**src/rtl/output_writeback_buffer_if.sv**
```systemverilog
// Output-writeback bus: the result strobe from the conv controller and the drained output stream.
// Latency: none (wires only).
// Backpressure: only the drain side (out_valid/out_ready) carries any; the input side never stalls.
interface output_writeback_buffer_if #(
    parameter int DATA_WIDTH = 32,
    parameter int ADDR_WIDTH = 32
);
    logic                  in_valid;
    logic [DATA_WIDTH-1:0] in_data;
    logic [31:0]           in_x;
    logic [31:0]           in_y;
    logic [31:0]           in_ch;
    logic                  out_valid;
    logic                  out_ready;
    logic [DATA_WIDTH-1:0] out_data;
    logic [ADDR_WIDTH-1:0] out_addr;
    logic                  out_last;

    modport slave (
        input  in_valid, in_data, in_x, in_y, in_ch, out_ready,
        output out_valid, out_data, out_addr, out_last
    );

    modport master (
        output in_valid, in_data, in_x, in_y, in_ch, out_ready,
        input  out_valid, out_data, out_addr, out_last
    );
endinterface

```
**src/rtl/output_writeback_buffer.sv**
```systemverilog
// Captures conv outputs with (x,y,ch), converts them to a linear address and queues them in a FWFT FIFO.
// Latency: an entry pushed at edge N is on the output in cycle N+1 when the FIFO was empty.
// Backpressure: never stalls the input; drops on full (overflow) or bad coordinate/state (coord_error).
module output_writeback_buffer #(
    parameter int DATA_WIDTH         = 32,
    parameter int ADDR_WIDTH         = 32,
    parameter int FIFO_DEPTH         = 8,
    parameter int FEATURE_MAP_WIDTH  = 1024,
    parameter int FEATURE_MAP_HEIGHT = 1024,
    parameter int OUTPUT_NB_CHANNELS = 64
) (
    input  logic                               clk,
    input  logic                               rst_in,
    input  logic                               start,
    output_writeback_buffer_if.slave           bus,
    output logic [$clog2(FIFO_DEPTH+1)-1:0]    fill_level,
    output logic                               overflow,
    output logic                               coord_error,
    output logic                               done
);
    localparam int     PTR_W = $clog2(FIFO_DEPTH);
    localparam int     CNT_W = $clog2(FIFO_DEPTH + 1);
    localparam longint TOTAL = longint'(FEATURE_MAP_WIDTH) * longint'(FEATURE_MAP_HEIGHT)
                               * longint'(OUTPUT_NB_CHANNELS);
    localparam int     TOT_W = $clog2(TOTAL + 1);
    localparam logic [TOT_W-1:0] LAST_IDX = TOT_W'(TOTAL - 1);

    typedef enum logic [1:0] {S_IDLE, S_ACTIVE, S_DRAIN, S_DONE} state_t;

    state_t                state, state_nxt;
    logic [DATA_WIDTH-1:0] mem_dat  [FIFO_DEPTH];
    logic [ADDR_WIDTH-1:0] mem_addr [FIFO_DEPTH];
    logic [PTR_W-1:0]      wr_ptr, rd_ptr;
    logic [CNT_W-1:0]      count;
    logic [TOT_W-1:0]      accepted_cnt, popped_cnt;
    logic                  coords_ok, fifo_full, push, pop, run_start, last_push;
    logic                  drop_full, drop_coord;
    logic [ADDR_WIDTH-1:0] push_addr;

    assign coords_ok = (bus.in_x  < 32'(FEATURE_MAP_WIDTH))  &&
                       (bus.in_y  < 32'(FEATURE_MAP_HEIGHT)) &&
                       (bus.in_ch < 32'(OUTPUT_NB_CHANNELS));
    assign fifo_full  = (count == CNT_W'(FIFO_DEPTH));
    assign pop        = bus.out_valid && bus.out_ready;
    // A pop in the same cycle frees the slot, so a full FIFO can still accept.
    assign push       = (state == S_ACTIVE) && bus.in_valid && coords_ok && (!fifo_full || pop);
    assign drop_full  = (state == S_ACTIVE) && bus.in_valid && coords_ok && fifo_full && !pop;
    assign drop_coord = bus.in_valid && ((state != S_ACTIVE) || !coords_ok);
    assign run_start  = start && ((state == S_IDLE) || (state == S_DONE));
    assign last_push  = push && (accepted_cnt == LAST_IDX);

    // Address computed in 64 bits so large feature maps cannot wrap before truncation.
    assign push_addr = ADDR_WIDTH'(((64'(bus.in_y) * 64'(FEATURE_MAP_WIDTH)) + 64'(bus.in_x))
                                   * 64'(OUTPUT_NB_CHANNELS) + 64'(bus.in_ch));

    // State register.
    always_ff @(posedge clk) begin
        if (rst_in) state <= S_IDLE;
        else        state <= state_nxt;
    end

    // Next-state logic for the run sequencing.
    always_comb begin
        state_nxt = state;
        case (state)
            S_IDLE:   if (start)                  state_nxt = S_ACTIVE;
            S_ACTIVE: if (last_push)              state_nxt = S_DRAIN;
            S_DRAIN:  if (pop && bus.out_last)    state_nxt = S_DONE;
            S_DONE:   if (start)                  state_nxt = S_ACTIVE;
            default:                              state_nxt = S_IDLE;
        endcase
    end

    // Output decode; head entry is gated so an empty FIFO presents zeros.
    always_comb begin
        bus.out_valid = (count != '0);
        bus.out_data  = bus.out_valid ? mem_dat[rd_ptr]  : '0;
        bus.out_addr  = bus.out_valid ? mem_addr[rd_ptr] : '0;
        bus.out_last  = bus.out_valid && (popped_cnt == LAST_IDX);
        fill_level    = count;
        done          = (state == S_DONE);
    end

    // FIFO storage; contents need no reset since reads are gated by the count.
    always_ff @(posedge clk) begin
        if (push) begin
            mem_dat[wr_ptr]  <= bus.in_data;
            mem_addr[wr_ptr] <= push_addr;
        end
    end

    // FIFO pointers and occupancy; power-of-two depth lets pointers wrap naturally.
    always_ff @(posedge clk) begin
        if (rst_in) begin
            wr_ptr <= '0;
            rd_ptr <= '0;
            count  <= '0;
        end else begin
            if (push) wr_ptr <= wr_ptr + 1'b1;
            if (pop)  rd_ptr <= rd_ptr + 1'b1;
            if (push && !pop)      count <= count + 1'b1;
            else if (pop && !push) count <= count - 1'b1;
        end
    end

    // Run counters and sticky error flags, cleared when a new run is armed.
    always_ff @(posedge clk) begin
        if (rst_in) begin
            accepted_cnt <= '0;
            popped_cnt   <= '0;
            overflow     <= 1'b0;
            coord_error  <= 1'b0;
        end else if (run_start) begin
            accepted_cnt <= '0;
            popped_cnt   <= '0;
            overflow     <= 1'b0;
            coord_error  <= 1'b0;
        end else begin
            if (push)       accepted_cnt <= accepted_cnt + 1'b1;
            if (pop)        popped_cnt   <= popped_cnt + 1'b1;
            if (drop_full)  overflow     <= 1'b1;
            if (drop_coord) coord_error  <= 1'b1;
        end
    end
endmodule

```
**src/flat_wrapper.sv**
```systemverilog
// flat-port wrapper written by rule: the top's interface ports become plain ports
module output_writeback_buffer_flat 
#(
    parameter int DATA_WIDTH         = 32,
    parameter int ADDR_WIDTH         = 32,
    parameter int FIFO_DEPTH         = 8,
    parameter int FEATURE_MAP_WIDTH  = 1024,
    parameter int FEATURE_MAP_HEIGHT = 1024,
    parameter int OUTPUT_NB_CHANNELS = 64
)
  (clk, rst_in, start, fill_level, overflow, coord_error, done, bus_in_valid, bus_in_data, bus_in_x, bus_in_y, bus_in_ch, bus_out_ready, bus_out_valid, bus_out_data, bus_out_addr, bus_out_last);
  output_writeback_buffer_if #(.DATA_WIDTH(DATA_WIDTH), .ADDR_WIDTH(ADDR_WIDTH)) bus_i ();
  input  logic clk;
  input  logic rst_in;
  input  logic start;
  output logic [$clog2(FIFO_DEPTH+1)-1:0] fill_level;
  output logic overflow;
  output logic coord_error;
  output logic done;
  input wire logic [$bits(bus_i.in_valid)-1:0] bus_in_valid;
  input wire logic [$bits(bus_i.in_data)-1:0] bus_in_data;
  input wire logic [$bits(bus_i.in_x)-1:0] bus_in_x;
  input wire logic [$bits(bus_i.in_y)-1:0] bus_in_y;
  input wire logic [$bits(bus_i.in_ch)-1:0] bus_in_ch;
  input wire logic [$bits(bus_i.out_ready)-1:0] bus_out_ready;
  output wire logic [$bits(bus_i.out_valid)-1:0] bus_out_valid;
  output wire logic [$bits(bus_i.out_data)-1:0] bus_out_data;
  output wire logic [$bits(bus_i.out_addr)-1:0] bus_out_addr;
  output wire logic [$bits(bus_i.out_last)-1:0] bus_out_last;
  assign bus_i.in_valid = bus_in_valid;
  assign bus_i.in_data = bus_in_data;
  assign bus_i.in_x = bus_in_x;
  assign bus_i.in_y = bus_in_y;
  assign bus_i.in_ch = bus_in_ch;
  assign bus_i.out_ready = bus_out_ready;
  assign bus_out_valid = bus_i.out_valid;
  assign bus_out_data = bus_i.out_data;
  assign bus_out_addr = bus_i.out_addr;
  assign bus_out_last = bus_i.out_last;
  output_writeback_buffer #(.DATA_WIDTH(DATA_WIDTH), .ADDR_WIDTH(ADDR_WIDTH), .FIFO_DEPTH(FIFO_DEPTH), .FEATURE_MAP_WIDTH(FEATURE_MAP_WIDTH), .FEATURE_MAP_HEIGHT(FEATURE_MAP_HEIGHT), .OUTPUT_NB_CHANNELS(OUTPUT_NB_CHANNELS)) u_core (.clk(clk), .rst_in(rst_in), .start(start), .bus(bus_i), .fill_level(fill_level), .overflow(overflow), .coord_error(coord_error), .done(done));
endmodule
```
**config.mk**
```make
export PLATFORM = ihp-sg13g2
export DESIGN_NAME = output_writeback_buffer_flat
export DESIGN_NICKNAME = d
export VERILOG_FILES = /design/src/rtl/output_writeback_buffer_if.sv /design/src/rtl/output_writeback_buffer.sv /design/src/flat_wrapper.sv
export SDC_FILE = /design/constraint.sdc
export NUM_CORES = 1
export LEC_CHECK = 0
export CORE_MARGIN = 17
export CORE_UTILIZATION = 55
export DETAILED_ROUTE_END_ITERATION = 10
export DONT_BUFFER_PORTS = 1
export PLACE_DENSITY = 0.78
export SYNTH_ARGS = -nofsm -noshare
export SYNTH_HDL_FRONTEND = slang
export SYNTH_SLANG_ARGS = --single-unit
```
**constraint.sdc**
```tcl
create_clock -name clk -period 3.2 [get_ports clk]
set_input_delay 0 -clock clk [delete_from_list [all_inputs] [get_ports clk]]
set_output_delay 0 -clock clk [all_outputs]
set_load 0.005 [all_outputs]
```
==> run metrics, run 1 <==
initial DRC count=894; synth top area cells=dfrbpq_1 56%, mux2_1 11%, mux4_1 9.5%; critical path peak fanout=4; post-CTS sizing=0; pins over their fanout limit=1; switch share=15.9%; DRT Pass-1 Iters=4; Peak VDD IR=0.00654 V; Max Slew Vio Count=0; most used cell, CP=nand4_1; Die X=339 um; largest net degree at the start of global routing=17; Reg area=28,600 um2; Area Growth Syn to Fin=17.5%; status=finished, violations left; Syn Area/Cell=21.7 um2; share of layout cells above drive strength 1=4.34%; CP Cell Sequence=dlygate4sd3_1 -> nor4_2 -> dlygate4sd3_1 -> nand4_1 -> dlygate4sd3_1 -> nor2_1 -> and4_1 -> nand4_1 -> nor4_2 -> nand4_1 -> nor4_2 -> nand4_1 -> nor3_2 -> nand4_1 -> xor2_1 -> nor2_2; Starting Density=55.7%; Post-Route WL=92,300 um; max-cap viol count=0; Most used DFF post-synth=dfrbpq_1; clock skew=0.0103 ns; clock power share=38.0%; H-tree levels=4; CP required=3.41 ns; Flop pwr share=57.1%; worst min-delay path category=input pin to register; Cell Area, Synth=51,300 um2; Setup crit start kind=input pin; Final Cycle Share=95.9%; endpoints failing setup=0; number of global-route vias before repair=19,406; Netlist cell types=36; slowest stage delay, CP=0.43 ns; slew of the pin with the lowest slew margin=0.555 ns; TNS Setup=0 ns; clk root buf=buf_16; grt ovf=0; multi-input logic area=20,400 um2; DRC Markers=0; Slew HR=77.9%; crit path buf inv count=3; Avg WL per Cell=30.4 um; Final nets=3,168; Synth top area share=55.7%; failing checks=max-fanout violations; dominant cell type by area after synthesis=dfrbpq_1; sequential area share after synthesis=55.7%; IO Pins=206; Die ar.=115,000 um2; CP Capture Type=register; vias per inst=6.06; Psw=2.75 mW; TritonCTS clock tree=built; Worst path top cell family by delay=simple AND/OR/NAND/NOR gates; Inserted Diodes=0; Ys Warns=1; Logic pwr share=4.9%; I/O Buffers=0; Sink Count=583; Max Freq=326 MHz; well tap count=0; crit path max-delay cell type=dlygate4sd3_1; Clk Latency, worst-skew pair=0.33 ns; die height=339 um; total track usage=10.3%; power per cell area=288 nW/um2; synthesized flop and latch total=583; detailed-route via count=18,420; Detail Route Antenna Nets=0; Mapped Cells=2,361; CTS buffer count=90; Internal Power=14.6 mW; initial antenna violation count=0; Final Critical Period=3.07 ns; Overall Power=17.3 mW; GPL Wtd Cong=0.643; clock tree buffer depth=3; final hold vios=0; most frequent cells in the layout=583 x dfrbpq_1, 583 x tiehi, 304 x mux2_1; unrepaired setup endpoints after global routing=false; fillers=4,071; cell row count=80; first-pass GRT wire length=141,000 um; HPWL after DPL=68,300 um; Lkg Pwr=2400 nW; CP Class=input pin to register; core area=92,200 um2; Clock transition at path regs=0.02 ns; crit path DAT=3.28 ns
area by class of cell:
type,instances,share of cell area [%]
sequential,583,47.4
multi-input combinational,1488,33.8
clock buffer,97,7.30
tie,583,7.02
timing repair buffer,269,4.29
inverter,20,0.181
clock inverter,1,0.00903
worst reg2reg max path, delay by kind of cell (launching register included):
family,cells,stage delay (ns)
AND/OR/NAND/NOR,12,1.99
buffers and inverters,1,0.41
flip-flops,1,0.22
XOR/XNOR,1,0.13
timing repair:
item,CTS,global route
hold buffers,65,0
setup buffers,0,8
endpoints found under the setup margin,0,4
hold endpoints to repair,339,0
cell usage after synthesis (11+ instances only):
| cell | n |
|---|---|
| dfrbpq_1 | 583 |
| mux2_1 | 304 |
| nand2_1 | 270 |
| buf_1 | 236 |
| o21ai_1 | 172 |
| mux4_1 | 128 |
| nor2_1 | 103 |
| a21oi_1 | 87 |
| xnor2_1 | 76 |
| nand2b_1 | 72 |
| and2_1 | 65 |
| xor2_1 | 40 |
| nand3_1 | 28 |
| nor4_1 | 24 |
| nand4_1 | 23 |
| inv_1 | 20 |
| nor4_2 | 14 |
| a21o_1 | 13 |
| buf_2 | 12 |
| nor2b_1 | 11 |
| nor3_1 | 11 |
metal layers:
layer	GRT usage [%]	routed length, um	up-vias
Metal3	16.1	40000	332
Metal1	-	-	9556
Metal4	0.124	1980	8
Metal5	0	49	-
Metal2	25.9	50400	8524
cell families (layout without fill, tap and decap cells):
group	Yosys count	in the layout	synth area share, %
AO/OA/AOI/OAI	281	281	5.13
XOR/XNOR	116	116	3.28
multiplexers	432	432	20.3
buffers and inverters	289	387	4.59
flip-flops	583	583	55.7
AND/OR/NAND/NOR	659	659	11.1
other	1	583	0.0141
worst paths after layout:
path	depth (start not counted)	slack (ns)	from	endpoint
worst max-delay path	16	0.13	bus_in_x[31]	u_core.accepted_cnt[24]
worst min-delay path	2	0.06	bus_in_x[0]	u_core.mem_addr[2][6]
worst max register to register	14	0.32	u_core.state[0]	u_core.accepted_cnt[24]
worst min register to register	1	0.27	u_core.mem_addr[3][31]	u_core.mem_addr[3][31]
power groups by stage:
stage	registers [mW]	clock network [mW]	logic [mW]
4_1_cts	9.91	6.63	0.832
2_1_floorplan	9.97	0	0.666
3_5_place_dp	9.99	0	0.754
6_report	9.91	6.59	0.849
3_3_place_gp	9.99	0	0.744
5_1_grt	9.91	6.90	0.928
through the flow:
| stage | instance area (um2) | hold slack, ns | std cells | util [%] | setup WS (ns) |
|---|---|---|---|---|---|
| CTS | 60200 | 0.0240 | 3032 | 65.3 | 0.140 |
| global placement | 54800 | 0.0677 | 2869 | 59.4 | 0.695 |
| floorplan | 55500 | 0.117 | 2943 | - | 0.842 |
| detailed placement | 54800 | 0.0682 | 2869 | 59.4 | 0.627 |
| finish | 60300 | 0.0635 | 3041 | 65.4 | 0.133 |
| global route | 60300 | 0.0244 | 3041 | 65.4 | 0.0560 |
sequential cells by signal (all words and copies together) (netlist names), named ones only:
signal	cells
u_core.overflow	1
u_core.state	2
u_core.mem_addr	256
u_core.fill_level	4
u_core.wr_ptr	3
u_core.mem_dat	256
u_core.coord_error	1
u_core.rd_ptr	3
u_core.accepted_cnt	27
u_core.popped_cnt	27
Power figures use the tool's default switching activity.
==> run 2, diff against run 1 <==
SETUP_SLACK_MARGIN = 0.15   (was not set)
==> run 2 against run 1 <==
Effect of this change: the run still ends with max-fanout violations unresolved; combinational power barely moved; utilization barely moved; sequential power barely moved; setup slack improved by 0.10 ns; global-route usage barely moved; final area barely moved; first-iteration DRC count fell by 6.4%; die area did not move; worst hold slack improved by 0.0040 ns; register-to-register slack improved by 0.35 ns; largest power group unchanged.
==> run metrics, run 2 (synthesized netlist as in run 1, its figures left out) <==
clk root buf=buf_16; CP required=3.41 ns (about the same); I/O Buffers=0 (unchanged); worst min-delay path category=input pin to register; slew of the pin with the lowest slew margin=0.561 ns (+0.00615 ns); Final Critical Period=2.97 ns (-0.102 ns); die height=339 um (unchanged); Final nets=3,168 (unchanged); Metal3 Track Usage GR=16.1% (-0.026 points); Inserted Diodes=0 (unchanged); final hold vios=0 (unchanged); initial DRC count=837 (-6.4%); Metal2 usage=25.9% (-0.059 points); Max Freq=337 MHz (+3.4%); total track usage=10.3% (-0.024 points); final non-filler cell total=3,041 (unchanged); HPWL after DPL=68,300 um (unchanged); Sink Count=583 (unchanged); TritonCTS clock tree=built; detailed-route via count=18,469 (+0.27%); CP Class=input pin to register; multi-input logic area=20,400 um2 (about the same); unrepaired setup endpoints after global routing=true; Setup crit start kind=input pin; Die ar.=115,000 um2 (unchanged); first-pass GRT wire length=141,000 um (-0.22%); endpoints failing setup=0 (unchanged); CTS buffer count=90 (unchanged); Slew HR=77.6% (-0.25 points); Post-Route WL=92,100 um (-0.29%); cell row count=80 (unchanged); pins over their fanout limit=1 (unchanged); DRT Pass-1 Iters=5 (+1); most frequent cells in the layout=583 x dfrbpq_1, 583 x tiehi, 304 x mux2_1; status=finished, violations left; GPL Wtd Cong=0.643 (unchanged); Avg WL per Cell=30.3 um (-0.29%); grt ovf=0 (unchanged); Starting Density=55.7% (unchanged); Clock transition at path regs=0.02 ns (about the same); critical path peak fanout=4 (unchanged); share of layout cells above drive strength 1=4.41% (+0.066 points); GR Metal4 Demand/Resource=0.106% (-0.018 points); Clk Latency, worst-skew pair=0.33 ns (about the same); vias per inst=6.07 (+0.27%); DRC Markers=0 (unchanged); number of global-route vias before repair=19,378 (-0.14%); Final Cycle Share=92.7% (-3.2 points); clock tree buffer depth=3 (unchanged); CP Capture Type=register; H-tree levels=4 (unchanged); TNS Setup=0 ns (unchanged); largest net degree at the start of global routing=17 (unchanged); Detail Route Antenna Nets=0 (unchanged); max-cap viol count=0 (unchanged); layer with the highest usage=Metal2; crit path DAT=3.18 ns (-0.10 ns); Reg area=28,600 um2 (unchanged); Area Growth Syn to Fin=17.4% (about the same); clock skew=0.0111 ns (+0.000788 ns); power per cell area=288 nW/um2 (about the same); failing checks=max-fanout violations; Max Slew Vio Count=0 (unchanged); core area=92,200 um2 (unchanged); tightest hold margin=0.0676 ns (+0.00403 ns); fillers=4,083 (+0.29%); well tap count=0 (unchanged); initial antenna violation count=0 (unchanged); IO Pins=206 (unchanged); Lkg Pwr=2400 nW (about the same); Peak VDD IR=0.00654 V (about the same); DP Cell Count=2,869 (unchanged); Die X=339 um (unchanged); biggest regs=u_core.mem_addr (256), u_core.mem_dat (256)
## run 2: changes by cell type in the layout (fill, tap and decap cells not counted)
cell,before,now
buf_1,189,193
buf_2,12,13
nor2_2,3,4
dlygate4sd3_1,64,59
nor2_1,103,102
## run 2: layout make-up
type                       count  share of cell area, %
clock buffer                  97                   7.30
multi-input combinational   1488                   33.9
tie                          583                   7.02
timing repair buffer         269                   4.22
clock inverter                 1                0.00904
sequential                   583                   47.4
inverter                      20                  0.181
## run 2: routing by layer
metal   vias up  wire [um]
Metal1     9554          -
Metal2     8569      50000
Metal3      344      40100
Metal4        2       1980
Metal5        -          6
## run 2: what timing repair did
item	in CTS	in global routing
resized for setup	0	2
endpoints found under the setup margin	0	17
endpoints found under the hold margin	339	0
setup buffers	0	13
hold buffers	61	0
## run 2: stage by stage
| stage | utilization [%] | power [mW] | area [um2] | setup WS [ns] |
|---|---|---|---|---|
| detailed placement | 59.4 | 10.7 | 54800 | 0.627 |
| global route | 65.4 | 17.7 | 60200 | 0.0887 |
| finish | 65.4 | 17.3 | 60200 | 0.234 |
| floorplan | - | 10.6 | 55500 | 0.842 |
| CTS | 65.3 | 17.4 | 60200 | 0.190 |
| global placement | 59.4 | 10.7 | 54800 | 0.695 |
## run 2: critical path, stage by stage
cell           delay [ns]
dlygate4sd3_1        0.39
nor4_2               0.09
dlygate4sd3_1        0.40
nand4_1              0.10
dlygate4sd3_1        0.42
nor2_2               0.07
and4_1               0.18
nand4_1              0.17
nor4_2               0.19
nand4_1              0.22
nor4_2               0.19
nand4_1              0.22
nor3_2               0.20
nand4_1              0.16
xor2_1               0.13
nor2_2               0.05
## run 2: path summary, 6_finish.rpt
| check | from | endpoint | slack (ns) | cells after the start |
|---|---|---|---|---|
| worst max-delay path | bus_in_y[29] | u_core.accepted_cnt[24] | 0.23 | 16 |
| worst min-delay path | bus_in_x[0] | u_core.mem_addr[2][6] | 0.07 | 2 |
| worst max register to register | u_core.state[0] | u_core.accepted_cnt[24] | 0.67 | 13 |
| worst min register to register | u_core.mem_addr[3][31] | u_core.mem_addr[3][31] | 0.27 | 1 |
## run 2: report_power, final
part           switching (mW)  internal, mW
clock network            2.18          4.40
registers              0.0161          9.89
logic                   0.544         0.301
total                    2.74          14.6
==> run 3, diff against run 2 <==
BUFFER_PORTS_ARGS = -buffer_cell sg13g2_buf_2   (was not set)
DONT_BUFFER_PORTS = not set   (was 1)
PLACE_DENSITY = 0.8   (was 0.78)
==> run 3 against run 2 <==
Effect of this change: the run still ends with max-fanout violations unresolved; highest routed layer unchanged; routed wire length is 0.63% higher; largest power group unchanged; critical path type unchanged; final cell count grew 5.9%; sequential cell count unchanged; clock power about the same.
==> run metrics, run 3 (synthesized netlist as in run 1, its figures left out) <==
TNS Setup=0 ns (unchanged); Slew HR=74.2% (-3.4 points); switch share=16.0% (+0.16 points); Area after DPL=56,600 um2 (+3.4%); CP required=3.41 ns (about the same); WL Metal2=50,800 um (+1.7%); Starting Density=55.7% (unchanged); Final Cycle Share=85.4% (-7.3 points); final non-filler cell total=3,221 (+5.9%); DRT Pass-1 Iters=5 (unchanged); total track usage=10.4% (+0.15 points); status=finished, violations left; DRC Markers=0 (unchanged); share of layout cells above drive strength 1=10.2% (+5.8 points); CTS buffer count=90 (unchanged); DP Worst Slack=0.558 ns (-0.0690 ns); well tap count=0 (unchanged); DP Cell Count=3,078 (+7.3%); core area=92,200 um2 (unchanged); crit path DAT=2.94 ns (-0.24 ns); post-CTS sizing=0 (unchanged); TritonCTS clock tree=built; Flop pwr share=56.9% (-0.3 points); Sink Count=583 (unchanged); Logic pwr share=5.3% (+0.4 points); Final nets=3,348 (+5.7%); critical path peak fanout=4 (unchanged); clock tree buffer depth=3 (unchanged); biggest regs=u_core.mem_addr (256), u_core.mem_dat (256); grt ovf=0 (unchanged); cell row count=80 (unchanged); Area Growth Syn to Fin=20.3%; Post-Route WL=92,700 um (+0.63%); Psw=2.78 mW (+1.5%); Avg WL per Cell=28.8 um (-5.0%); CTS Hold Bufs=45 (-26%); die height=339 um (unchanged); crit path buf inv count=3 (unchanged); multi-input logic area=20,400 um2 (about the same); unrepaired setup endpoints after global routing=false; GPL Wtd Cong=0.607 (-5.5%); first-pass GRT wire length=145,000 um (+2.6%); crit path max-delay cell type=dlygate4sd3_1; design area=61,800 um2 (+2.5%); Internal Power=14.6 mW (+0.25%); Detail Route Antenna Nets=0 (unchanged); Clock transition at path regs=0.02 ns (about the same); slew of the pin with the lowest slew margin=0.648 ns (+0.0861 ns); Worst path top cell family by delay=simple AND/OR/NAND/NOR gates; most frequent cells in the layout=583 x dfrbpq_1, 583 x tiehi, 304 x mux2_1; clk root buf=buf_16; setup ws final=0.467 ns (+0.233 ns); largest net degree at the start of global routing=17 (unchanged); WL Metal3=39,800 um (-0.80%); H-tree levels=4 (unchanged); CP Capture Type=register; clock skew=0.0175 ns (+0.00644 ns); Reg area=28,600 um2 (unchanged); Post-CTS Setup Bufs=0 (unchanged); wire length on Metal4=2030 um (+2.1%); Clk Latency, worst-skew pair=0.34 ns (about the same); fillers=3,996 (-2.1%); max-cap viol count=0 (unchanged); CP Cell Sequence=dlygate4sd3_1 -> buf_2 -> nor4_1 -> dlygate4sd3_1 -> nand4_1 -> nor4_2 -> nand4_1 -> nor4_2 -> nand4_1 -> nor4_2 -> nand4_1 -> or4_1 -> nor2_2 -> nor2_1 -> nor2_2; Max Slew Vio Count=0 (unchanged); Peak VDD IR=0.00902 V (+38%); slowest stage delay, CP=0.40 ns (-0.02 ns); Core Util, Final=67.0% (+1.6 points); I/O Buffers=205 (+205); most used cell, CP=nand4_1; pins over their fanout limit=1 (unchanged); failing checks=max-fanout violations; Setup crit start kind=input pin; detailed-route via count=19,030 (+3.0%); initial DRC count=954 (+14%); number of global-route vias before repair=20,435 (+5.5%); endpoints failing setup=0 (unchanged); Die X=339 um (unchanged); Inserted Diodes=0 (unchanged); IO Pins=206 (unchanged); tightest hold margin=0.0654 ns (-0.00217 ns); clock power share=37.8% (about the same); final hold vios=0 (unchanged); Overall Power=17.4 mW (+0.44%); Max Freq=366 MHz (+8.5%); worst min-delay path category=input pin to register; vias per inst=5.91 (-2.7%); Lkg Pwr=2330 nW (-2.9%); power per cell area=282 nW/um2 (-2.0%); CP Class=input pin to register; HPWL after DPL=69,700 um (+2.0%); initial antenna violation count=0 (unchanged); Die ar.=115,000 um2 (unchanged); Final Critical Period=2.73 ns (-0.233 ns)
run 3: power groups by stage:
stage                     clock network, mW  logic [mW]  registers (mW)
after detailed placement                  0       0.871            9.98
after floorplan                           0       0.666            9.97
after global routing                   6.88        1.01            9.90
after global placement                    0       0.855            9.98
final                                  6.58       0.926            9.91
after CTS                              6.63       0.909            9.90
run 3: cell type report:
cell class	count	share of cell area, %
tie	583	6.85
sequential	583	46.3
multi-input combinational	1488	33.0
inverter	20	0.176
clock buffer	97	7.13
timing repair buffer	449	6.56
clock inverter	1	0.00881
run 3: worst min-delay path: cells and delay by family:
| kind | cells | cell delay (ns) |
|---|---|---|
| buffers and inverters | 1 | 0.08 |
| AND/OR/NAND/NOR | 4 | 0.28 |
run 3: layer usage:
metal | global-route usage [%] | part of all wire, %
Metal5 | 0 | 0.033
Metal4 | 0.0878 | 2.2
Metal3 | 16.2 | 43
Metal2 | 26.3 | 55
run 3: path summary, 6_finish.rpt:
kind	startpoint	to	slack, ns	depth (start not counted)
max	bus_in_y[31]	u_core.state[1]	0.47	15
min reg2reg	u_core.mem_addr[5][31]	u_core.mem_addr[5][31]	0.27	1
max reg2reg	u_core.state[0]	u_core.accepted_cnt[24]	0.57	13
min	bus_out_ready	u_core.fill_level[3]	0.07	5
